==> config.mk <==
export PLATFORM = ihp-sg13g2
export DESIGN_NAME = mem_stage_dcache_ctrl
export DESIGN_NICKNAME = d
export VERILOG_FILES = /design/src/rtl/mips_mem_pkg.sv /design/src/rtl/dcache_tag_data_array.sv /design/src/rtl/mem_stage_dcache_ctrl.sv
export SDC_FILE = /design/constraint.sdc
export NUM_CORES = 1
export LEC_CHECK = 0
export BUFFER_PORTS_ARGS = -buffer_cell sg13g2_buf_2
export CORE_MARGIN = 20
export CORE_UTILIZATION = 60
export CTS_CLUSTER_SIZE = 7
export DETAILED_ROUTE_END_ITERATION = 10
export GPL_TIMING_DRIVEN = 1
export MAX_ROUTING_LAYER = Metal4
export PLACE_DENSITY = 0.82
export SKIP_LAST_GASP = 1
export SLEW_MARGIN = 20
export SYNTH_ARGS = -nofsm -noshare
export SYNTH_HDL_FRONTEND = slang
export SYNTH_HIERARCHICAL = 1
export SYNTH_SLANG_ARGS = --single-unit
==> constraint.sdc <==
create_clock -name clock -period 7.73 [get_ports clock]
set_input_delay 0.773 -clock clock [delete_from_list [all_inputs] [get_ports clock]]
set_output_delay 0.773 -clock clock [all_outputs]
set_load 0.01 [all_outputs]
==> src/rtl/mips_mem_pkg.sv <==
// Shared types and address-slicing constants for the MEM-stage data cache.
package mips_mem_pkg;

  localparam int INDEX_BITS_DEF = 4;
  localparam int ADDR_W         = 32;
  localparam int DATA_W         = 32;
  localparam int WORD_OFF_BITS  = 2;

  typedef enum logic [1:0] {
    ST_IDLE    = 2'd0,
    ST_RD_MISS = 2'd1,
    ST_WR_THRU = 2'd2,
    ST_WR_DONE = 2'd3
  } state_e;

  function automatic int tag_width(input int index_bits);
    return ADDR_W - WORD_OFF_BITS - index_bits;
  endfunction

endpackage

==> src/rtl/dcache_tag_data_array.sv <==
// Direct-mapped line storage: combinational read, posedge write, async valid clear.
module dcache_tag_data_array
  import mips_mem_pkg::*;
#(
  parameter int INDEX_BITS = INDEX_BITS_DEF,
  parameter int TAG_W      = tag_width(INDEX_BITS_DEF)
) (
  input  logic                  clock,
  input  logic                  reset_n,
  input  logic [INDEX_BITS-1:0] rd_idx_i,
  output logic                  rd_valid_o,
  output logic [TAG_W-1:0]      rd_tag_o,
  output logic [DATA_W-1:0]     rd_data_o,
  input  logic                  wr_en_i,
  input  logic [INDEX_BITS-1:0] wr_idx_i,
  input  logic [TAG_W-1:0]      wr_tag_i,
  input  logic [DATA_W-1:0]     wr_data_i
);

  localparam int LINES = 1 << INDEX_BITS;

  logic [LINES-1:0]  valid_q;
  logic [TAG_W-1:0]  tag_q  [LINES];
  logic [DATA_W-1:0] data_q [LINES];

  always_ff @(posedge clock or negedge reset_n) begin
    if (!reset_n) begin
      valid_q <= '0;
    end else if (wr_en_i) begin
      valid_q[wr_idx_i] <= 1'b1;
    end
  end

  // Tag and data need no reset: they are only observed through a set valid bit.
  always_ff @(posedge clock) begin
    if (wr_en_i) begin
      tag_q[wr_idx_i]  <= wr_tag_i;
      data_q[wr_idx_i] <= wr_data_i;
    end
  end

  assign rd_valid_o = valid_q[rd_idx_i];
  assign rd_tag_o   = tag_q[rd_idx_i];
  assign rd_data_o  = data_q[rd_idx_i];

endmodule

==> src/rtl/mem_stage_dcache_ctrl.sv <==
// MEM-stage data-cache controller: direct-mapped, one-word lines,
// write-through, no-write-allocate, with read hit/miss statistics.
module mem_stage_dcache_ctrl
  import mips_mem_pkg::*;
#(
  parameter int INDEX_BITS = INDEX_BITS_DEF,
  parameter int CNT_WIDTH  = 16
) (
  input  logic                 clock,
  input  logic                 reset_n,
  input  logic                 MemRead,
  input  logic                 MemWrite,
  input  logic [ADDR_W-1:0]    address,
  input  logic [DATA_W-1:0]    writeData,
  output logic                 hit,
  output logic [DATA_W-1:0]    readData,
  output logic                 mem_req,
  output logic                 mem_we,
  output logic [ADDR_W-1:0]    mem_addr,
  output logic [DATA_W-1:0]    mem_wdata,
  input  logic [DATA_W-1:0]    mem_rdata,
  input  logic                 mem_ready,
  output logic [CNT_WIDTH-1:0] read_hits,
  output logic [CNT_WIDTH-1:0] read_misses
);

  localparam int TAG_W   = tag_width(INDEX_BITS);
  localparam int TAG_LSB = INDEX_BITS + WORD_OFF_BITS;

  state_e                 state_q;
  logic                   mem_req_q, mem_we_q;
  logic [ADDR_W-1:0]      mem_addr_q;
  logic [DATA_W-1:0]      mem_wdata_q;
  logic [CNT_WIDTH-1:0]   read_hits_q, read_misses_q;

  logic [INDEX_BITS-1:0]  idx;
  logic [TAG_W-1:0]       tag;
  logic                   line_valid, line_hit;
  logic [TAG_W-1:0]       line_tag;
  logic [DATA_W-1:0]      line_data;
  logic                   arr_we;
  logic [DATA_W-1:0]      arr_wdata;
  logic                   unused_addr_bits;

  assign idx              = address[TAG_LSB-1:WORD_OFF_BITS];
  assign tag              = address[ADDR_W-1:TAG_LSB];
  assign unused_addr_bits = ^address[WORD_OFF_BITS-1:0];
  assign line_hit         = line_valid && (line_tag == tag);

  // Refill on a read miss; on a store only refresh a line that already holds the tag.
  assign arr_we    = mem_ready && ((state_q == ST_RD_MISS) ||
                                   ((state_q == ST_WR_THRU) && line_hit));
  assign arr_wdata = (state_q == ST_RD_MISS) ? mem_rdata : writeData;

  dcache_tag_data_array #(
    .INDEX_BITS (INDEX_BITS),
    .TAG_W      (TAG_W)
  ) u_array (
    .clock      (clock),
    .reset_n    (reset_n),
    .rd_idx_i   (idx),
    .rd_valid_o (line_valid),
    .rd_tag_o   (line_tag),
    .rd_data_o  (line_data),
    .wr_en_i    (arr_we),
    .wr_idx_i   (idx),
    .wr_tag_i   (tag),
    .wr_data_i  (arr_wdata)
  );

  always_ff @(posedge clock or negedge reset_n) begin
    if (!reset_n) begin
      state_q       <= ST_IDLE;
      mem_req_q     <= 1'b0;
      mem_we_q      <= 1'b0;
      mem_addr_q    <= '0;
      mem_wdata_q   <= '0;
      read_hits_q   <= '0;
      read_misses_q <= '0;
    end else begin
      unique case (state_q)
        ST_IDLE: begin
          if (MemRead) begin
            if (line_hit) begin
              read_hits_q <= read_hits_q + CNT_WIDTH'(1);
            end else begin
              read_misses_q <= read_misses_q + CNT_WIDTH'(1);
              state_q       <= ST_RD_MISS;
              mem_req_q     <= 1'b1;
              mem_we_q      <= 1'b0;
              mem_addr_q    <= {address[ADDR_W-1:WORD_OFF_BITS], {WORD_OFF_BITS{1'b0}}};
            end
          end else if (MemWrite) begin
            state_q     <= ST_WR_THRU;
            mem_req_q   <= 1'b1;
            mem_we_q    <= 1'b1;
            mem_addr_q  <= {address[ADDR_W-1:WORD_OFF_BITS], {WORD_OFF_BITS{1'b0}}};
            mem_wdata_q <= writeData;
          end
        end
        ST_RD_MISS: begin
          if (mem_ready) begin
            state_q   <= ST_IDLE;
            mem_req_q <= 1'b0;
          end
        end
        ST_WR_THRU: begin
          if (mem_ready) begin
            state_q   <= ST_WR_DONE;
            mem_req_q <= 1'b0;
            mem_we_q  <= 1'b0;
          end
        end
        // One advancing cycle retires the store so it is not reissued.
        ST_WR_DONE: state_q <= ST_IDLE;
        default:    state_q <= ST_IDLE;
      endcase
    end
  end

  always_comb begin
    hit = 1'b1;
    unique case (state_q)
      ST_IDLE:                hit = MemRead ? line_hit : !MemWrite;
      ST_RD_MISS, ST_WR_THRU: hit = 1'b0;
      ST_WR_DONE:             hit = 1'b1;
      default:                hit = 1'b1;
    endcase
    if (!reset_n) hit = 1'b1;
  end

  assign readData    = ((state_q == ST_IDLE) && MemRead && line_hit) ? line_data : '0;
  assign mem_req     = mem_req_q;
  assign mem_we      = mem_we_q;
  assign mem_addr    = mem_addr_q;
  assign mem_wdata   = mem_wdata_q;
  assign read_hits   = read_hits_q;
  assign read_misses = read_misses_q;

endmodule

==> ihp-sg13g2_excerpts/config.mk <==
# From ihp-sg13g2/config.mk (excerpt)
# The design's config.mk overrides what is set with ?=.
export DONT_USE_CELLS += \
sg13g2_lgcp_1 \
sg13g2_sighold \
sg13g2_slgcp_1 \
sg13g2_dfrbp_2
export IO_PLACER_V ?= Metal2
export IO_PLACER_H ?= Metal3
export CORE_MARGIN ?= 17.5
export PLACE_DENSITY ?= 0.65
export MIN_ROUTING_LAYER    ?= Metal2
export MAX_ROUTING_LAYER    ?= Metal5
==> ihp-sg13g2_excerpts/tech.lef <==
# From ihp-sg13g2/lef/sg13g2_tech.lef (excerpt)
LAYER Metal1
  TYPE ROUTING ;
  DIRECTION HORIZONTAL ;
  PITCH 0.42 ;
  WIDTH 0.16 ;
END Metal1
LAYER Metal2
  TYPE ROUTING ;
  DIRECTION VERTICAL ;
  PITCH 0.48 ;
  WIDTH 0.20 ;
END Metal2
LAYER Metal3
  TYPE ROUTING ;
  DIRECTION HORIZONTAL ;
  PITCH 0.42 ;
  WIDTH 0.20 ;
END Metal3
LAYER Metal4
  TYPE ROUTING ;
  DIRECTION VERTICAL ;
  PITCH 0.48 ;
  WIDTH 0.20 ;
END Metal4
LAYER Metal5
  TYPE ROUTING ;
  DIRECTION HORIZONTAL ;
  PITCH 0.42 ;
  WIDTH 0.20 ;
END Metal5
# From ihp-sg13g2/lef/sg13g2_stdcell.lef (excerpt)
SITE CoreSite
  CLASS CORE ;
  SIZE 0.48 BY 3.78 ;
END CoreSite
==> ihp-sg13g2_excerpts/setRC.tcl <==
# From ihp-sg13g2/setRC.tcl (excerpt)
# kohm/um and pF/um, for estimates until the routed wires are extracted.
set_layer_rc -layer Metal2 -resistance 2.53519E-03 -capacitance 1.69121E-04
set_layer_rc -layer Metal3 -resistance 1.54329E-03 -capacitance 1.82832E-04
set_layer_rc -layer Metal4 -resistance 6.31424E-04 -capacitance 1.66454E-04
set_layer_rc -layer Metal5 -resistance 6.84051E-04 -capacitance 8.57431E-05
set_wire_rc -signal -resistance 2.07259E-03 -capacitance 1.73072E-04
set_wire_rc -clock -resistance 2.48603E-03 -capacitance 1.44812E-04
==> ihp-sg13g2_excerpts/cells.lib <==
/* Excerpt of the cell library that the flow read, with its values unchanged. It holds, for a
   selection of cell families, the type with the most instances after synthesis of the first run.
   Some cells of the worst setup path after layout of the first run are included. Some of that
   path's arcs have their delay table, with only the index points near the path's slews and loads.
   Further tables are examples, with their first few index points only. Other cells, attributes and
   tables are omitted. */
/* ihp-sg13g2/lib/sg13g2_stdcell_typ_1p20V_25C.lib */
library (sg13g2_stdcell_typ_1p20V_25C) {
  delay_model : table_lookup;
  capacitive_load_unit (1,pf);
  leakage_power_unit : "1pW";
  time_unit : "1ns";
  voltage_unit : "1V";
  nom_temperature : 25;
  nom_voltage : 1.2;
  operating_conditions (sg13g2_stdcell_typ_1p20V_25C) {
    process : 1;
    temperature : 25;
    voltage : 1.2;
  }
  power_lut_template (POWER_7x7ds1) {
    variable_1 : input_transition_time;
    variable_2 : total_output_net_capacitance;
  }
  lu_table_template (TIMING_DELAY_7x7ds1) {
    variable_1 : input_net_transition;
    variable_2 : total_output_net_capacitance;
  }
  power_lut_template (passive_POWER_7x1ds1) {
    variable_1 : input_transition_time;
  }
  cell (sg13g2_a22oi_1) {
    area : 10.8486;
    cell_leakage_power : 138.865;
    pin (Y) {
      direction : "output";
      function : "!((A1*A2)+(B1*B2))";
    }
    pin (A1) {
      direction : "input";
      capacitance : 0.00310361;
      rise_capacitance : 0.00308057;
      fall_capacitance : 0.00312665;
    }
    pin (A2) {
      direction : "input";
      capacitance : 0.00309569;
      rise_capacitance : 0.00314706;
      fall_capacitance : 0.00304433;
    }
    pin (B1) {
      direction : "input";
      capacitance : 0.00303787;
      rise_capacitance : 0.00317505;
      fall_capacitance : 0.0029007;
    }
    pin (B2) {
      direction : "input";
      capacitance : 0.00301539;
      rise_capacitance : 0.00307879;
      fall_capacitance : 0.002952;
    }
  }
  cell (sg13g2_buf_1) {
    area : 7.2576;
    cell_leakage_power : 110.317;
    pin (X) {
      direction : "output";
      function : "A";
    }
    pin (A) {
      direction : "input";
      capacitance : 0.00226339;
      rise_capacitance : 0.00229273;
      fall_capacitance : 0.00223405;
    }
  }
  cell (sg13g2_buf_2) {
    area : 9.072;
    pin (X) {
      direction : "output";
      function : "A";
      timing () {
        related_pin : "A";
        timing_sense : positive_unate;
        timing_type : combinational;
        cell_rise (TIMING_DELAY_7x7ds1) {
          index_1 ("0.0186, 0.0966, 0.174");
          index_2 ("0.001, 0.0468, 0.078");
          values ( \
            "0.0560683, 0.126202, 0.169967", \
            "0.0935084, 0.164723, 0.20844", \
            "0.117733, 0.190429, 0.234213" \
          );
        }
      }
    }
    pin (A) {
      direction : "input";
      capacitance : 0.00261926;
      rise_capacitance : 0.002663;
      fall_capacitance : 0.00257552;
    }
  }
  cell (sg13g2_dfrbpq_1) {
    area : 48.9888;
    cell_leakage_power : 510.516;
    pin (Q) {
      direction : "output";
      function : "IQ";
    }
    pin (CLK) {
      direction : "input";
      capacitance : 0.00276968;
      rise_capacitance : 0.00296935;
      fall_capacitance : 0.00253673;
      internal_power () {
        rise_power (passive_POWER_7x1ds1) {
          index_1 ("0.0186, 0.0966");
          values ( \
            "0.0110468, 0.0106605" \
          );
        }
      }
    }
    pin (D) {
      direction : "input";
      capacitance : 0.00141962;
      rise_capacitance : 0.00140953;
      fall_capacitance : 0.00142972;
    }
    pin (RESET_B) {
      direction : "input";
      capacitance : 0.00508666;
      rise_capacitance : 0.00509659;
      fall_capacitance : 0.00507838;
    }
    ff (IQ,IQN) {
      clear : "RESET_B'";
      clocked_on : "CLK";
      next_state : "D";
    }
  }
  cell (sg13g2_mux2_1) {
    area : 18.144;
    cell_leakage_power : 246.339;
    pin (X) {
      direction : "output";
      function : "(!S*A0)+(S*A1)";
      internal_power () {
        related_pin : "S";
        rise_power (POWER_7x7ds1) {
          index_1 ("0.0186, 0.0966");
          index_2 ("0.001, 0.0234");
          values ( \
            "0.00907677, 0.00945737", \
            "0.00898543, 0.00934673" \
          );
        }
      }
    }
    pin (A0) {
      direction : "input";
      capacitance : 0.00278055;
      rise_capacitance : 0.00282301;
      fall_capacitance : 0.00273808;
    }
    pin (A1) {
      direction : "input";
      capacitance : 0.00288461;
      rise_capacitance : 0.0029269;
      fall_capacitance : 0.00284232;
    }
    pin (S) {
      direction : "input";
      capacitance : 0.00505031;
      rise_capacitance : 0.00509659;
      fall_capacitance : 0.00500403;
    }
  }
  cell (sg13g2_nand2_1) {
    area : 7.2576;
    pin (Y) {
      direction : "output";
      function : "!(A*B)";
      timing () {
        related_pin : "A";
        timing_sense : negative_unate;
        timing_type : combinational;
        cell_rise (TIMING_DELAY_7x7ds1) {
          index_1 ("0.0186, 0.0966, 0.174");
          index_2 ("0.001, 0.0234");
          values ( \
            "0.022718, 0.0868603", \
            "0.0437056, 0.129513", \
            "0.0541793, 0.163308" \
          );
        }
      }
    }
    pin (A) {
      direction : "input";
      capacitance : 0.00288593;
      rise_capacitance : 0.00292764;
      fall_capacitance : 0.00284422;
    }
    pin (B) {
      direction : "input";
      capacitance : 0.00297812;
      rise_capacitance : 0.00309603;
      fall_capacitance : 0.0028602;
    }
  }
  cell (sg13g2_o21ai_1) {
    area : 9.072;
    pin (Y) {
      direction : "output";
      function : "!((A1+A2)*B1)";
      timing () {
        related_pin : "A1";
        timing_sense : negative_unate;
        timing_type : combinational;
        cell_rise (TIMING_DELAY_7x7ds1) {
          index_1 ("0.174, 0.3294");
          index_2 ("0.001, 0.0234, 0.039");
          values ( \
            "0.113884, 0.283765, 0.391799", \
            "0.14018, 0.334521, 0.447091" \
          );
        }
      }
    }
    pin (A1) {
      direction : "input";
      capacitance : 0.00337155;
      rise_capacitance : 0.00346418;
      fall_capacitance : 0.00327892;
    }
    pin (A2) {
      direction : "input";
      capacitance : 0.0033406;
      rise_capacitance : 0.00352754;
      fall_capacitance : 0.00315366;
    }
    pin (B1) {
      direction : "input";
      capacitance : 0.00320963;
      rise_capacitance : 0.00329962;
      fall_capacitance : 0.00311964;
    }
  }
  cell (sg13g2_or3_1) {
    area : 12.7008;
    pin (X) {
      direction : "output";
      function : "(A+B+C)";
      timing () {
        related_pin : "A";
        timing_sense : positive_unate;
        timing_type : combinational;
        cell_fall (TIMING_DELAY_7x7ds1) {
          index_1 ("0.0186, 0.0966");
          index_2 ("0.0648, 0.108");
          values ( \
            "0.305111, 0.401713", \
            "0.332383, 0.429097" \
          );
        }
      }
    }
    pin (A) {
      direction : "input";
      capacitance : 0.00259423;
      rise_capacitance : 0.00260481;
      fall_capacitance : 0.00258366;
    }
    pin (B) {
      direction : "input";
      capacitance : 0.00252763;
      rise_capacitance : 0.00256438;
      fall_capacitance : 0.00249088;
    }
    pin (C) {
      direction : "input";
      capacitance : 0.00240308;
      rise_capacitance : 0.00249939;
      fall_capacitance : 0.00230678;
    }
  }
}
* After elaboration in Yosys (flattened, before gate mapping) *
Memories as Yosys holds them, arrays and structs flattened.
Cells that the tools add are included.

word-level totals
  register bits after elaboration = 116
  RAM bits = 928
  input port bits = 101
  output and inout bits = 131
  word-level logic and storage cells = 75
  memories = 2

cells by class
  add/sub/neg operators = 2
  order comparisons = 2
  equality and inequality tests = 10
  multiplexer cells = 28
  bitwise gates (word level) = 3
  reduce and logical (&&, ||, !) cells = 20

memory list
  name            depth  bits a word  rd ports  clocked after memory_dff  wr ports  line                         RTL
  u_array.data_q  16     32           1         0                         1         dcache_tag_data_array.sv:24  logic [DATA_W-1:0] data_q [LINES];
  u_array.tag_q   16     26           1         0                         1         dcache_tag_data_array.sv:23  logic [TAG_W-1:0] tag_q [LINES];

operator list
  cell                   number
  $mux 32                5
  $add 16x1->16 const B  2
  $eq 26x26->1           1
  $or 16x16->16          1
  $mux 1                 12
  $reduce_and 3->1       4
  $reduce_and 4->1       3
  $mux 2                 5
  $pmux 2 s4             1
  $logic_and 1x1->1      6
  $ne 2x2->1 const B     3
  $ne 3x3->1 const B     2
  $reduce_bool 2->1      3
  $lt 4x5->1 const B     1
  $bmux 1 s4             1
  $demux 1 s4            1
  $eq 2x2->1 const B     2
  $ge 4x1->1 const B     1
  $pmux 1 s2             2
  $pmux 1 s3             1
  $eq 2x1->1 const B     1
  $logic_not 2->1        1
  $ne 2x1->1 const B     1
  $not 1->1              2
  other kinds (3)        3

* Logic depth before layout (Yosys ltp) *
Gate-level depths: netlist of the first run.

  depth in word-level cells = 8
  depth in mapped cells = 22
  mapped depth without buffers = 12

* By module *
The synthesis of the first run kept the hierarchy.

modules (own cells, without submodules)
  module                 times used  cells each  area an instance (um^2)  sequential area each (um^2)
  dcache_tag_data_array  1           2646        79239.5                  46245.4
  mem_stage_dcache_ctrl  1           432         9012.1                   4800.9

* Worst setup path after synthesis of the first run *
OpenSTA, ideal clock, no wires.

  path kind = input -> register
  from = input address[4]
  to = memory u_array.data_q[5][22]
  arrival = 3.169 ns
  setup slack = 4.438 ns
  cell stages on the path = 22
  path buffers = 10
  cell sequence = buf_8 -> buf_4 -> buf_4 -> mux4_1 -> a22oi_1 -> nand2_1 -> nand2b_1 -> nand4_1 -> or4_1 -> or3_1 -> buf_2 -> buf_4 -> o21ai_1 -> and2_1 -> buf_8 -> nand3b_1 -> buf_4 -> nor2_1 -> buf_8 -> buf_16 -> buf_16 -> mux2_1

between the ends
  longest elaborated chain between the ends = 8
  elaborated cells between the ends (all ways) = 10
  those cells by class = eq/ne (1); mux (4); reduce/logical (4); memory (1)

RTL lines
  item                          line                         RTL
  from (decl)                   mem_stage_dcache_ctrl.sv:13  input logic [ADDR_W-1:0] address,
  $mem_v2 16x26                 --
  named net line_tag[16]        mem_stage_dcache_ctrl.sv:39  logic [TAG_W-1:0] line_tag;
  $eq 26x26->1                  mem_stage_dcache_ctrl.sv:48  assign line_hit = line_valid && (line_tag == tag);
  $logic_and 1x1->1             mem_stage_dcache_ctrl.sv:48
  $logic_and 1x1->1             mem_stage_dcache_ctrl.sv:52  ((state_q == ST_WR_THRU) && line_hit));
  $logic_or 1x1->1              mem_stage_dcache_ctrl.sv:51  assign arr_we = mem_ready && ((state_q == ST_RD_MISS) ||
  $logic_and 1x1->1             mem_stage_dcache_ctrl.sv:51
  named net arr_we              mem_stage_dcache_ctrl.sv:41  logic arr_we;
  $mux 1                        dcache_tag_data_array.sv:36  if (wr_en_i) begin
  $mux 1 (not written as such)  dcache_tag_data_array.sv:38  data_q[wr_idx_i] <= wr_data_i;
  to (decl)                     dcache_tag_data_array.sv:24

The timed path passes the listed nets, and every way through them passes these cells. The select of a mux whose other input is x is not followed.

* Final worst setup path of the first run *
  from = input address[5]
  to = memory u_array.data_q[14][11]

Same word-level chain as after synthesis.

* Cells and area after synthesis of the first run, for the excerpt's cell types *
cells by type
  cell type         number  area (um^2)
  dfrbpq_1          1042    51046.3
  mux2_1            1022    18543.2
  buf_1             147     1066.9
  a22oi_1           119     1291.0
  nand2_1           74      537.1
  buf_2             53      480.8
  o21ai_1           5       45.4
  or3_1             2       25.4
  other types (30)  614     15215.6
  all cells         3078    88251.5

* Worst setup path after layout of the first run, arc by arc *
With extracted wires. A load is pins plus wire; the timer also models wire resistance, so a delay can differ from the table's value at that load.

launch
  path kind = input -> register
  input arrival = 0.7730 ns

arc by arc
  cell type  pins      edge in and out  wire delay to the input (ns)  slew at the input (ns)  output load (pF)  cell delay (ns)  output arrival (ns)
  buf_2      A -> X    rise -> rise     0.0000                        0.0001                  0.0302            0.0912           0.8643
  buf_1      A -> X    rise -> rise     0.0011                        0.0703                  0.0353            0.1704           1.0357
  nor2b_1    B_N -> Y  rise -> rise     0.0010                        0.1494                  0.0887            0.6243           1.6611
  buf_1      A -> X    rise -> rise     0.0022                        0.7315                  0.0684            0.3816           2.0448
  a22oi_1    A1 -> Y   rise -> fall     0.0027                        0.2841                  0.0155            0.2101           2.2576
  nand2_1    A -> Y    fall -> rise     0.0003                        0.1546                  0.0067            0.0777           2.3356
  xnor2_1    A -> Y    rise -> rise     0.0001                        0.0600                  0.0196            0.1808           2.5164
  nand2_1    A -> Y    rise -> fall     0.0006                        0.1892                  0.0190            0.1793           2.6963
  or4_1      A -> X    fall -> fall     0.0005                        0.1503                  0.0109            0.2643           2.9611
  or3_1      A -> X    fall -> fall     0.0001                        0.0667                  0.0723            0.3364           3.2975
  o21ai_1    A1 -> Y   fall -> rise     0.0041                        0.2347                  0.0037            0.1457           3.4473
  and2_1     B -> X    rise -> rise     0.0000                        0.0940                  0.0473            0.2354           3.6828
  nand3_1    C -> Y    rise -> fall     0.0032                        0.1981                  0.0214            0.2430           3.9290
  nor2_1     B -> Y    fall -> rise     0.0001                        0.2122                  0.0892            0.6334           4.5625
  buf_1      A -> X    rise -> rise     0.0008                        0.7367                  0.0826            0.4220           4.9854
  buf_1      A -> X    rise -> rise     0.0006                        0.3407                  0.0830            0.3672           5.3532
  mux2_1     S -> X    rise -> fall     0.0031                        0.3414                  0.0046            0.2361           5.5925

at the end point
  arrival = 5.5926 ns
  required time = 8.0209 ns
  setup slack = 2.4284 ns

==> results.txt, run 1 <==
The flow ran to the end, but the final reports show violations. The final reports fail on fanout limit. The hold violation count in the final report was 0; the Metal2 wire length was 88380 µm.

The run gives 4 as the total of warnings raised by yosys. The worst endpoint required time is 8.02 ns. The run gives 0 as the final-report max-slew violation count. The minimum clock period after layout is 5.302 ns, and the number of gates resized after cts is 0. The number of antenna diodes in the final layout is 0. The count of placed standard cells in the final layout, fillers left out was 4522; the final setup skew was 0.02295 ns. Measured on the finished design, the core utilization comes to 72.12%. The floorplan has 100 rows. The via count of the first global-routing pass was 30588; the top fanout value on the critical path was 8. The logs give 0.42 ns for the clock insertion delay at the later pin of the skew report and 60.95% for the initial cell density of the core. After detailed routing, the number of remaining DRC violations is 0. The measured slew at the worst slew-check pin was 1.491 ns. Summing over every cut layer, the via total after detailed routing is 27833.

For the max-fanout violation count, the log shows 1. The run gives 1207 as the initial detailed-routing violation count. Power spread over the standard cell area amounts to 186.3 mW/mm².

The total area inside the core boundary comes to 0.1448 mm². For this run, the leading register cell type out of synthesis is sg13g2_dfrbpq_1. The synthesized design contains 1042 register bits.

Dividing the detail-routed wire length by the instance count gives 35.69 µm. The mapped netlist covers 0.08826 mm². Cell with the largest stage delay on the worst path: sg13g2_nor2_1.

The number of levels the H-tree was split into is 5. In this run, CTS created clock tree buffers numbering 198. For the final total negative setup slack, the log shows 0 ns. Headroom to the max-slew limit came out at 40.55%.

The tools report the number of antenna violations at the first check in global routing as 0. The logs give 0.05105 mm² for the total area of sequential cells and 17 for the pin count of the biggest net entering global routing. The timing-limited maximum frequency was 188.6 MHz; the area of the multi-input gates was 0.03196 mm².

The routed length on Metal3 was 70470 µm. The filler cells instantiated in the layout total 5395. sg13g2_dfrbpq_1 takes more of the synthesized area than any other cell. The x dimension of the die was 423.5 µm; the number of distinct library cells after synthesis was 38. The count of inserted tapcells came out at 0. Setup repair after global routing left no endpoint under its margin. Class of the most critical hold timing path: reg -> reg. The type of origin of the critical path was a primary input. TritonCTS built the clock tree. Max-cap violations in this run came to 0. The maximum cell stage delay along the critical path came out at 0.63 ns. The design draws 19.45 mW.

After detailed routing, the number of vias per cell comes to 6.155. Number of failing setup endpoints in the final timing report: 0. The run gives 3078 as the cell count after synthesis. The cell count after placement was 4312; the share of post-route cells with drive strength above 1 was 10.11%. For the number of iterations in the first detailed-routing pass, the log shows 4.

The tools report the cell leakage power as 3403 nW. By area the synthesized netlist is led by sg13g2_dfrbpq_1, sg13g2_mux2_1, sg13g2_mux4_1. The worst setup path is captured at a flop.

In this run, post-CTS hold repair placed 0 buffers. Each instance of the synthesized netlist takes up on average 28.67 µm². The share of the clock period used by the worst path after layout came out at 68.59%.

The share of synthesized area in the top cell type comes to 57.84%. The first global-routing pass estimated 240400 µm of wire. The signed area change from the synthesized netlist to the final layout was 18.31%. The post-detailed-placement half-perimeter wirelength is 116900 µm. The net count reported at finish is 4613, and the die area is 0.1794 mm². The Metal4 wirelength from detailed routing is 2556 µm, and the wire length reported by the detailed router is 161400 µm. Across the VDD grid, the largest voltage drop is 0.004295 V. The I/O pin count was 232; the clock transition time at the flip-flop clock pins of the worst setup and hold paths was 0.02 ns.

For this design, the sink count on the clock tree is 1042. No sink is reached through more buffers than the 4 on the longest clock path. In the post-synthesis netlist, the cell with the most instances is sg13g2_dfrbpq_1. The count of buffers from port buffering came out at 227. Global routing used 15.78% of the available tracks. Sequential elements use 57.84% of the synthesized area. Traced cell by cell, the critical path runs through buf_2, buf_1, nor2b_1, buf_1, a22oi_1, nand2_1, xnor2_1, nand2_1, or4_1, or3_1, o21ai_1, and2_1, nand3_1, nor2_1, buf_1, buf_1, mux2_1. The leftover overflow at the end of global routing is 0. The count of nets left with antenna violations once routing finished came out at 0.

The data arrival time of the critical path came out at 5.59 ns. The run gives 0.6023 as the final weighted congestion of routability-driven global placement. The number of setup buffers added after CTS is 0.

By count the netlist is led by sg13g2_dfrbpq_1, sg13g2_mux2_1, sg13g2_mux4_1. The setup path with the least slack is of type in -> reg. The chip height was 423.5 µm.

The cell with the most instances on the worst path is sg13g2_buf_1. Hold timing on the final database bottoms out at a slack of 0.2784 ns. The root buffer cell chosen for the clock tree is sg13g2_buf_16. The run gives 3.71 ns as the slack of the worst reg-to-reg path.
routing by layer:
layer   up-vias  share of wire [%]  GRT usage [%]
Metal1    14358                  -              -
Metal2    13127                 55          28.30
Metal3      348                 44          18.29
Metal4        0                1.6         0.1513
Metal5        -                  0              -
power breakdown:
part / total [mW] / internal [mW] / switching, mW
registers: 11.0 / 10.2 / 0.742
logic: 2.80 / 1.73 / 1.06
clock network: 5.67 / 3.93 / 1.74
layout make-up:
| class | instances | area share [%] |
|---|---|---|
| inverters | 5 | 0.02607 |
| clock buffers | 209 | 9.079 |
| flip-flops and latches | 1042 | 48.89 |
| multi-input cells | 1685 | 30.61 |
| tie cells | 930 | 6.464 |
| repair buffers | 650 | 4.928 |
| clock inverters | 1 | 0.005213 |
flip-flops by register name (all words and copies together), names as in the netlist, 2 cells and up:
register / flops
mem_wdata: 32
u_array/valid_q: 16
mem_addr: 30
read_misses: 16
u_array/data_q: 512
u_array/tag_q: 416
state_q: 2
read_hits: 16
cell usage in the layout (no fill, tap or decap), types with 2 or more instances in the layout:
cell type and instances:
sg13g2_nor4_1 2, sg13g2_nand3b_1 2, sg13g2_buf_1 417, sg13g2_a21o_1 3, sg13g2_nor3_2 6, sg13g2_or3_1 2
sg13g2_nand4_1 29, sg13g2_or2_1 16, sg13g2_and2_1 45, sg13g2_nand2_1 74, sg13g2_nor4_2 2, sg13g2_and4_1 5
sg13g2_inv_1 6, sg13g2_tielo 2, sg13g2_tiehi 928, sg13g2_nand2b_1 20, sg13g2_or4_1 2, sg13g2_nor2_2 3
sg13g2_nand2b_2 3, sg13g2_buf_2 232, sg13g2_xnor2_1 47, sg13g2_o21ai_1 5, sg13g2_buf_16 209, sg13g2_nor2b_1 4
sg13g2_nor2_1 11, sg13g2_mux4_1 236, sg13g2_and3_1 3, sg13g2_nand3_1 18, sg13g2_mux2_1 1022, sg13g2_nor3_1 2
sg13g2_a22oi_1 119, sg13g2_dfrbpq_1 1042
worst paths after layout:
path / start / to / cells past startpoint
worst max-delay path: address[5] / u_array/data_q[14][11] / 17
worst min-delay path: read_hits[15] / read_hits[15] / 1
worst max register to register: u_array/tag_q[13][3] / u_array/data_q[14][11] / 14
worst min register to register: read_hits[15] / read_hits[15] / 1
max in group asynchronous: reset_n / mem_addr[22] / 5
min in group asynchronous: reset_n / read_misses[12] / 1
logic make-up after synthesis:
group / share of synthesized area [%]
AO/OA/AOI/OAI: 1.584
XOR/XNOR: 0.7895
buffers and inverters: 5.931
flip-flops: 57.84
multiplexers: 31.20
other: 0.01645
AND/OR/NAND/NOR: 2.636
worst max-delay path, delay by kind of cell:
family / cells / cell delay [ns]
AND/OR/NAND/NOR: 8 / 2.59
buffers and inverters: 5 / 1.43
AO/OA/AOI/OAI: 2 / 0.36
XOR/XNOR: 1 / 0.18
multiplexers: 1 / 0.24
metrics by stage:
step           setup slack [ns]  area (µm²)
2_1_floorplan             4.438       94990
3_3_place_gp              2.202       94930
3_5_place_dp              2.086       94930
4_1_cts                   2.504      104400
5_1_grt                   2.188      104400
6_report                  2.428      104400
No activity file was read; power rests on OpenSTA's default activity.
==> run 2: changes to the inputs <==
clock period = 5.12 ns   (was 7.73 ns; I/O delays follow)
==> run 2 against run 1 <==
The flow still finishes with violations (fanout limit). Via count grew 1.1%. Final cell count grew 0.66%. Non-clock buffer count grew 26. Largest cell class unchanged. Routed wire length grew 1.6%. Design area grew 0.41%. Die area is the same. Sequential power grew 51%. Combinational power grew 52%. Total power grew 51%. Worst setup slack lost 1.7 ns.
==> results.txt, run 2 (synthesis gave the netlist of run 1 again) <==
Number of gates resized after cts: 0 (unchanged). Violations in the final reports: fanout limit (unchanged). The maximum root-to-sink buffer count was 4 (unchanged).

The type of origin of the critical path was a primary input (unchanged). Count of inserted tapcells: 0 (unchanged). The global routing usage summed across all routing layers was 16.03% (was 15.78%); the x dimension of the die was 423.5 µm (unchanged).

Kind of capture point of the worst setup path: a flop (unchanged). Cell row count: 100 (unchanged). For the sink count of the clock tree, the log shows 1042 (unchanged).

Wire length per cell after detailed routing: 36.01 µm (was 35.69 µm). The core area is 0.1448 mm² (unchanged). The run gives 0.1794 mm² (unchanged) as the die area. The register with the most flip-flops was u_array/data_q (unchanged).

The initial detailed-routing violation count was 1271 (was 1207); the power density relative to cell area was 280.5 mW/mm² (was 186.3 mW/mm²). The leftover overflow at the end of global routing was 0 (unchanged). TritonCTS built the clock tree. Post-cts hold buffer count: 0 (unchanged). The number of iterations in the first detailed-routing pass was 4 (unchanged). The flip-flop count of the largest register, all copies and words added works out to 512 (unchanged).

The initial cell density of the core is 60.95% (unchanged), and the remaining max-slew budget at the tightest pin is 49.76% (was 40.55%). The utilization of the core after routing is 72.41% (was 72.12%), and the max-fanout violation count is 2 (was 1). The run gives 17 (unchanged) as the pin count of the biggest net entering global routing. The via count of the first global-routing pass is 31014 (was 30588), and the top fanout value on the critical path is 8 (unchanged). The final-report max-slew violation count is 0 (unchanged).

The measured slew at the worst slew-check pin is 1.260 ns (was 1.491 ns). The logs give 0.6031 (was 0.6023) for the final weighted congestion of routability-driven global placement and 232 (unchanged) for the I/O pin count. The minimum clock period after layout was 4.382 ns; the count of buffers from port buffering was 227 (unchanged).

The share of post-route cells with drive strength above 1 came out at 11.24% (was 10.11%). Most common cell after layout, fill and taps aside: sg13g2_dfrbpq_1 (unchanged). The timing-limited maximum frequency is 228.2 MHz, and the wire length reported by the detailed router is 163900 µm (was 161400 µm).

The final total negative setup slack was 0 ns (unchanged); the global-route wire length before repair was 243700 µm (was 240400 µm). The type of the worst setup path was in -> reg (unchanged). Commonest cells after routing, fill and taps aside: sg13g2_dfrbpq_1, sg13g2_mux2_1, sg13g2_tiehi (unchanged). The tools report the number of post-CTS setup repair buffers as 0 (unchanged). The tools report the net count reported at finish as 4639 (was 4613).

Data arrival time of the critical path: 4.67 ns (was 5.59 ns). The tools report the remaining antenna violation count as 0 (unchanged). For the number of antenna violations at the first check in global routing, the log shows 1 (was 0). The cell leakage power is 3370 nW (was 3403 nW), and the number of remaining DRC errors is 0 (unchanged). The run gives 0.01323 V (was 0.004295 V) as the worst-case vdd ir drop.

The class of the most critical hold timing path was reg -> reg (unchanged). The chip height was 423.5 µm (unchanged); the via density per instance was 6.184 (was 6.155). The tools report the count of max-cap constraint violations as 0 (unchanged). Dividing the final minimum period by the clock period gives 85.60%. The run gives 0 (unchanged) as the number of failing setup endpoints in the final timing report. The tools report the slack of the worst reg-to-reg path as 1.70 ns (was 3.71 ns). The post-detailed-placement half-perimeter wirelength was 118300 µm (was 116900 µm); the final setup skew was 0.01162 ns (was 0.02295 ns). The total CTS buffers came out at 198 (unchanged). The total number of vias came out at 28148 (was 27833). Worst endpoint required time: 5.41 ns (was 8.02 ns). Root buffer cell: sg13g2_buf_16 (unchanged). The clock transition time at the flip-flop clock pins of the worst setup and hold paths is 0.02 ns (about the same). For the hold violation count in the final report, the log shows 0 (unchanged). The clock insertion delay at the later pin of the skew report came out at 0.41 ns (was 0.42 ns).

The run finished, with violations left. The number of levels the H-tree was split into is 5 (unchanged). Signed area change from the synthesized netlist to the final layout: 18.79% (was 18.31%). Setup repair after global routing left no endpoint under its margin.
==> run 2: worst paths after layout <==
kind	start	endpoint	depth (start not counted)
setup / recovery	address[5]	u_array/data_q[15][10]	17
hold / removal	read_hits[15]	read_hits[15]	1
setup reg to reg	u_array/tag_q[4][8]	u_array/data_q[15][10]	14
hold reg to reg	read_hits[15]	read_hits[15]	1
max in group asynchronous	reset_n	mem_addr[29]	6
min in group asynchronous	reset_n	mem_wdata[20]	1
==> run 2: routing by layer <==
layer	vias to the layer above	wire [µm]	track usage [%]
Metal1	14419	-	-
Metal2	13239	88200	28.49
Metal3	490	71910	18.69
Metal4	0	3819	0.2630
Metal5	-	0	-
==> run 2: power by group <==
group | internal, mW | switching, mW | total (mW)
logic | 2.62 | 1.63 | 4.25
registers | 15.5 | 1.13 | 16.6
clock network | 5.93 | 2.64 | 8.57
==> run 2: cell type report <==
| type | instances | area [µm²] |
|---|---|---|
| clock buffer | 209 | 9480 |
| timing repair buffer | 676 | 5552 |
| clock inverter | 1 | 5.443 |
| sequential | 1042 | 51050 |
| antenna | 4 | 21.77 |
| tie | 930 | 6750 |
| fill | 5408 | 39950 |
| inverter | 5 | 27.22 |
| multi-input combinational | 1685 | 31960 |
==> run 2: through the flow <==
step	setup slack [ns]	cells	power, mW	area [µm²]	hold slack (ns)
floorplan	2.089	4006	19.50	94990	0.2844
global placement	0.4805	4338	20.58	95340	0.2712
detailed placement	0.4590	4338	20.81	95340	0.2721
CTS	0.9038	4548	29.40	104800	0.2135
global route	0.5752	4548	30.28	104800	0.2147
finish	0.7375	4552	29.41	104800	0.2757
==> run 2: worst max-delay path: stages <==
cell	delay [ns]
sg13g2_buf_2	0.06
sg13g2_buf_1	0.20
sg13g2_nor2b_1	0.65
sg13g2_buf_1	0.36
sg13g2_a22oi_1	0.14
sg13g2_nand2_1	0.07
sg13g2_xnor2_1	0.21
sg13g2_nand4_1	0.18
sg13g2_or3_1	0.20
sg13g2_or3_1	0.29
sg13g2_o21ai_1	0.14
sg13g2_and2_1	0.22
sg13g2_nand3_1	0.21
sg13g2_nor2_1	0.38
sg13g2_buf_2	0.31
sg13g2_buf_1	0.29
sg13g2_mux2_1	0.22
==> run 3: changes to the inputs <==
BUFFER_PORTS_ARGS = default   (was -buffer_cell sg13g2_buf_2)
DONT_BUFFER_PORTS = 1   (was default)
PLACE_DENSITY = 0.8   (was 0.82)
==> run 3 against run 2 <==
The run still ends with fanout limit unresolved. Critical path depth decreased by 6. Routed wire length decreased by 7.0%. Design area decreased by 3.1%. Core utilization decreased by 2.2 points. First-iteration DRC count decreased by 17%.
==> results.txt, run 3 (synthesis gave the netlist of run 1 again) <==
The run finished, with violations left. Violations in the final reports: fanout limit (unchanged). The via count of the first global-routing pass was 29083 (was 31014); the final-report max-slew violation count was 0 (unchanged).

The worst-case vdd ir drop was 0.003290 V (was 0.01323 V). TritonCTS built the clock tree. The total design power was 28.96 mW (was 29.41 mW); the fraction of power consumed by sequential logic was 57.5% (was 56.4%). The final total negative setup slack was 0 ns (unchanged); the total CTS buffers was 198 (unchanged). The count of max-cap constraint violations is 0 (unchanged).

The post-placement cell area was 0.09212 mm² (was 0.09534 mm²); the wire length reported by the detailed router was 152400 µm (was 163900 µm). Most common cell after layout, fill and taps aside: sg13g2_dfrbpq_1 (unchanged). The tools report the cell count after placement as 3947 (was 4338). Clock transition time at the flip-flop clock pins of the worst setup and hold paths: 0.02 ns (about the same). The Metal4 wirelength from detailed routing is 2118 µm (was 3819 µm), and the top fanout value on the critical path is 9 (was 8). The logs give 0 (unchanged) for the number of failing setup endpoints in the final timing report and 4157 (was 4552) for the count of placed standard cells in the final layout, fillers left out. The root buffer cell is sg13g2_buf_16 (unchanged).

The launching point of the worst reg2reg path was u_array/tag_q[5][8] (was u_array/tag_q[4][8]). The post-detailed-placement half-perimeter wirelength was 102900 µm (was 118300 µm); the I/O pin count was 232 (unchanged). The initial detailed-routing violation count was 1056 (was 1271). The via density per instance works out to 6.346 (was 6.184). The global-route wire length before repair was 229300 µm (was 243700 µm); the count of inserted tapcells was 0 (unchanged). The power spent charging and discharging nets is 5.116 mW (was 5.404 mW), and the measured slew at the worst slew-check pin is 1.124 ns (was 1.260 ns). The minimum clock period after layout was 4.312 ns (was 4.382 ns); the total number of vias was 26381 (was 28148).

Setup repair after global routing left no endpoint under its margin. The x dimension of the die works out to 423.5 µm (unchanged). The worst endpoint required time was 4.61 ns (was 5.41 ns); the core area was 0.1448 mm² (unchanged). The worst flop-to-flop path endpoint was u_array/data_q[4][13] (was u_array/data_q[15][10]). The run gives 0 (was 4) as the number of diodes. The register with the most flip-flops was u_array/data_q (unchanged). Signed area change from the synthesized netlist to the final layout: 15.12% (was 18.79%). Cell with the largest stage delay on the worst path: sg13g2_nor4_2 (was sg13g2_nor2b_1). The remaining antenna violation count was 0 (unchanged). The kind of capture point of the worst setup path is an output port (was a flop). Commonest cells after routing, fill and taps aside: sg13g2_dfrbpq_1, sg13g2_mux2_1, sg13g2_tiehi (unchanged). The switching part of the total came out at 17.67% (was 18.37%). The type of the worst setup path was in -> out (was in -> reg).

The part of the power in combinational logic came out at 12.9% (was 14.5%). Maximum cell stage delay along the critical path: 0.90 ns (was 0.65 ns). The power density relative to cell area came out at 285.0 mW/mm² (was 280.5 mW/mm²). The critical path's top delay family was simple AND/OR/NAND/NOR gates (unchanged). The buffer and inverter count on the worst path is 3 (was 5), and the number of iterations in the first detailed-routing pass is 5 (was 4). Cell leakage power: 3535 nW (was 3370 nW). The data arrival time of the critical path was 3.80 ns (was 4.67 ns). Wire length per cell after detailed routing: 36.67 µm (was 36.01 µm). Share of the clock period used by the worst path after layout: 84.22% (was 85.60%). The chip height was 423.5 µm (unchanged). The logs give 100 (unchanged) for the cell row count and 82200 µm (was 88200 µm) for the Metal2 wire length. The class of the most critical hold timing path is in -> async (was reg -> reg). The logs give 245 (was 17) for the pin count of the biggest net entering global routing and 1042 (unchanged) for the sink count of the clock tree.

The count of buffers from port buffering is 0 (was 227), and the part of the total power dissipated in the clock network is 29.6% (was 29.1%). The run gives 0 (unchanged) as the post-cts hold buffer count. The leftover overflow at the end of global routing is 0 (unchanged), and the die area is 0.1794 mm² (unchanged).

The share of post-route cells with drive strength above 1 was 6.712% (was 11.24%). Max-fanout violation count: 1 (was 2). The number of levels the H-tree was split into was 5 (unchanged). The maximum root-to-sink buffer count was 4 (unchanged). The area of all placed cells without fillers was 0.1016 mm² (was 0.1048 mm²).

The internal power consumption was 23.84 mW (was 24.00 mW); the slack of the worst reg-to-reg path was 1.68 ns (was 1.70 ns). The logs give 4248 (was 4639) for the net count reported at finish and 0 (unchanged) for the hold violation count in the final report. The run gives 0 (unchanged) as the number of remaining DRC errors. The tools report the remaining max-slew budget at the tightest pin as 55.19% (was 49.76%).

The tools report the type of origin of the critical path as a primary input (unchanged). The routed length on Metal3 is 68130 µm (was 71910 µm), and the initial cell density of the core is 60.95% (unchanged). The number of antenna violations at the first check in global routing is 0 (was 1). The logs give 15.00% (was 16.03%) for the global routing usage summed across all routing layers and 0.01113 ns (was 0.01162 ns) for the final setup skew.

Clock insertion delay at the later pin of the skew report: 0.41 ns (about the same). The number of gates resized after cts was 0 (unchanged); the path depth of the worst reg2reg path was 14 (unchanged). Final weighted congestion of routability-driven global placement: 0.6003 (was 0.6031).

The number of post-CTS setup repair buffers came out at 0 (unchanged). Flip-flop count of the largest register, all copies and words added: 512 (unchanged). The timing-limited maximum frequency was 231.9 MHz (was 228.2 MHz). Crit-path cells: nor2b_1, buf_1, a22oi_1, nand2_1, xnor2_1, nand2_1, or4_1, nor4_2, buf_1, buf_2, and2_1 (was buf_2, buf_1, nor2b_1, buf_1, a22oi_1, nand2_1, xnor2_1, nand4_1, or3_1, or3_1, o21ai_1, and2_1, nand3_1, nor2_1, buf_2, buf_1, mux2_1).
==> run 3: power groups by stage <==
stage | sequential [mW] | combinational (mW) | clock, mW
after floorplan | 16.3 | 3.25 | 0
after global placement | 16.6 | 3.62 | 0
after detailed placement | 16.7 | 3.70 | 0
after CTS | 16.7 | 3.75 | 8.60
after global routing | 16.9 | 4.09 | 8.90
final | 16.7 | 3.73 | 8.57
==> run 3: routing by layer <==
layer | track usage (%) | part of all wire (%) | vias to the layer above
Metal3 | 17.80 | 45 | 241
Metal1 | - | - | 13618
Metal5 | - | 0 | -
Metal4 | 0.1466 | 1.4 | 0
Metal2 | 26.37 | 54 | 12522
==> run 3: cell type report <==
cell class | count | area, µm²
multi-input combinational | 1685 | 31960
sequential | 1042 | 51050
timing repair buffer | 285 | 2333
inverter | 5 | 27.22
fill | 5582 | 43190
clock buffer | 209 | 9480
clock inverter | 1 | 5.443
tie | 930 | 6750
==> run 3: worst max-delay path by stage <==
stage,from,endpoint,depth (start not counted)
detailed placement,address[5],u_array/data_q[4][19],15
floorplan,address[4],u_array/data_q[5][22],22
CTS,address[5],readData[28],11
global route,address[4],readData[21],10
finish,address[5],readData[28],11
global placement,address[5],u_array/data_q[4][19],15
==> run 3: metrics by stage <==
stage,hold slack [ns],utilization [%],worst slack [ns]
floorplan,0.2844,-,2.089
global placement,0.2952,63.62,0.5865
detailed placement,0.2978,63.62,0.5532
CTS,0.1448,70.17,0.7226
global route,0.1316,70.17,0.4873
finish,0.2228,70.17,0.8080
==> run 3: worst reg2reg max path: cells and delay by family, from the launching register on <==
family / cells / stage delay, ns
and+or+nand+nor: 7 / 1.84
DFF: 1 / 0.18
muxes: 2 / 0.39
xor gates and xnor gates: 1 / 0.11
buffers and inverters: 2 / 0.52
AOI/OAI and AO/OA: 2 / 0.27
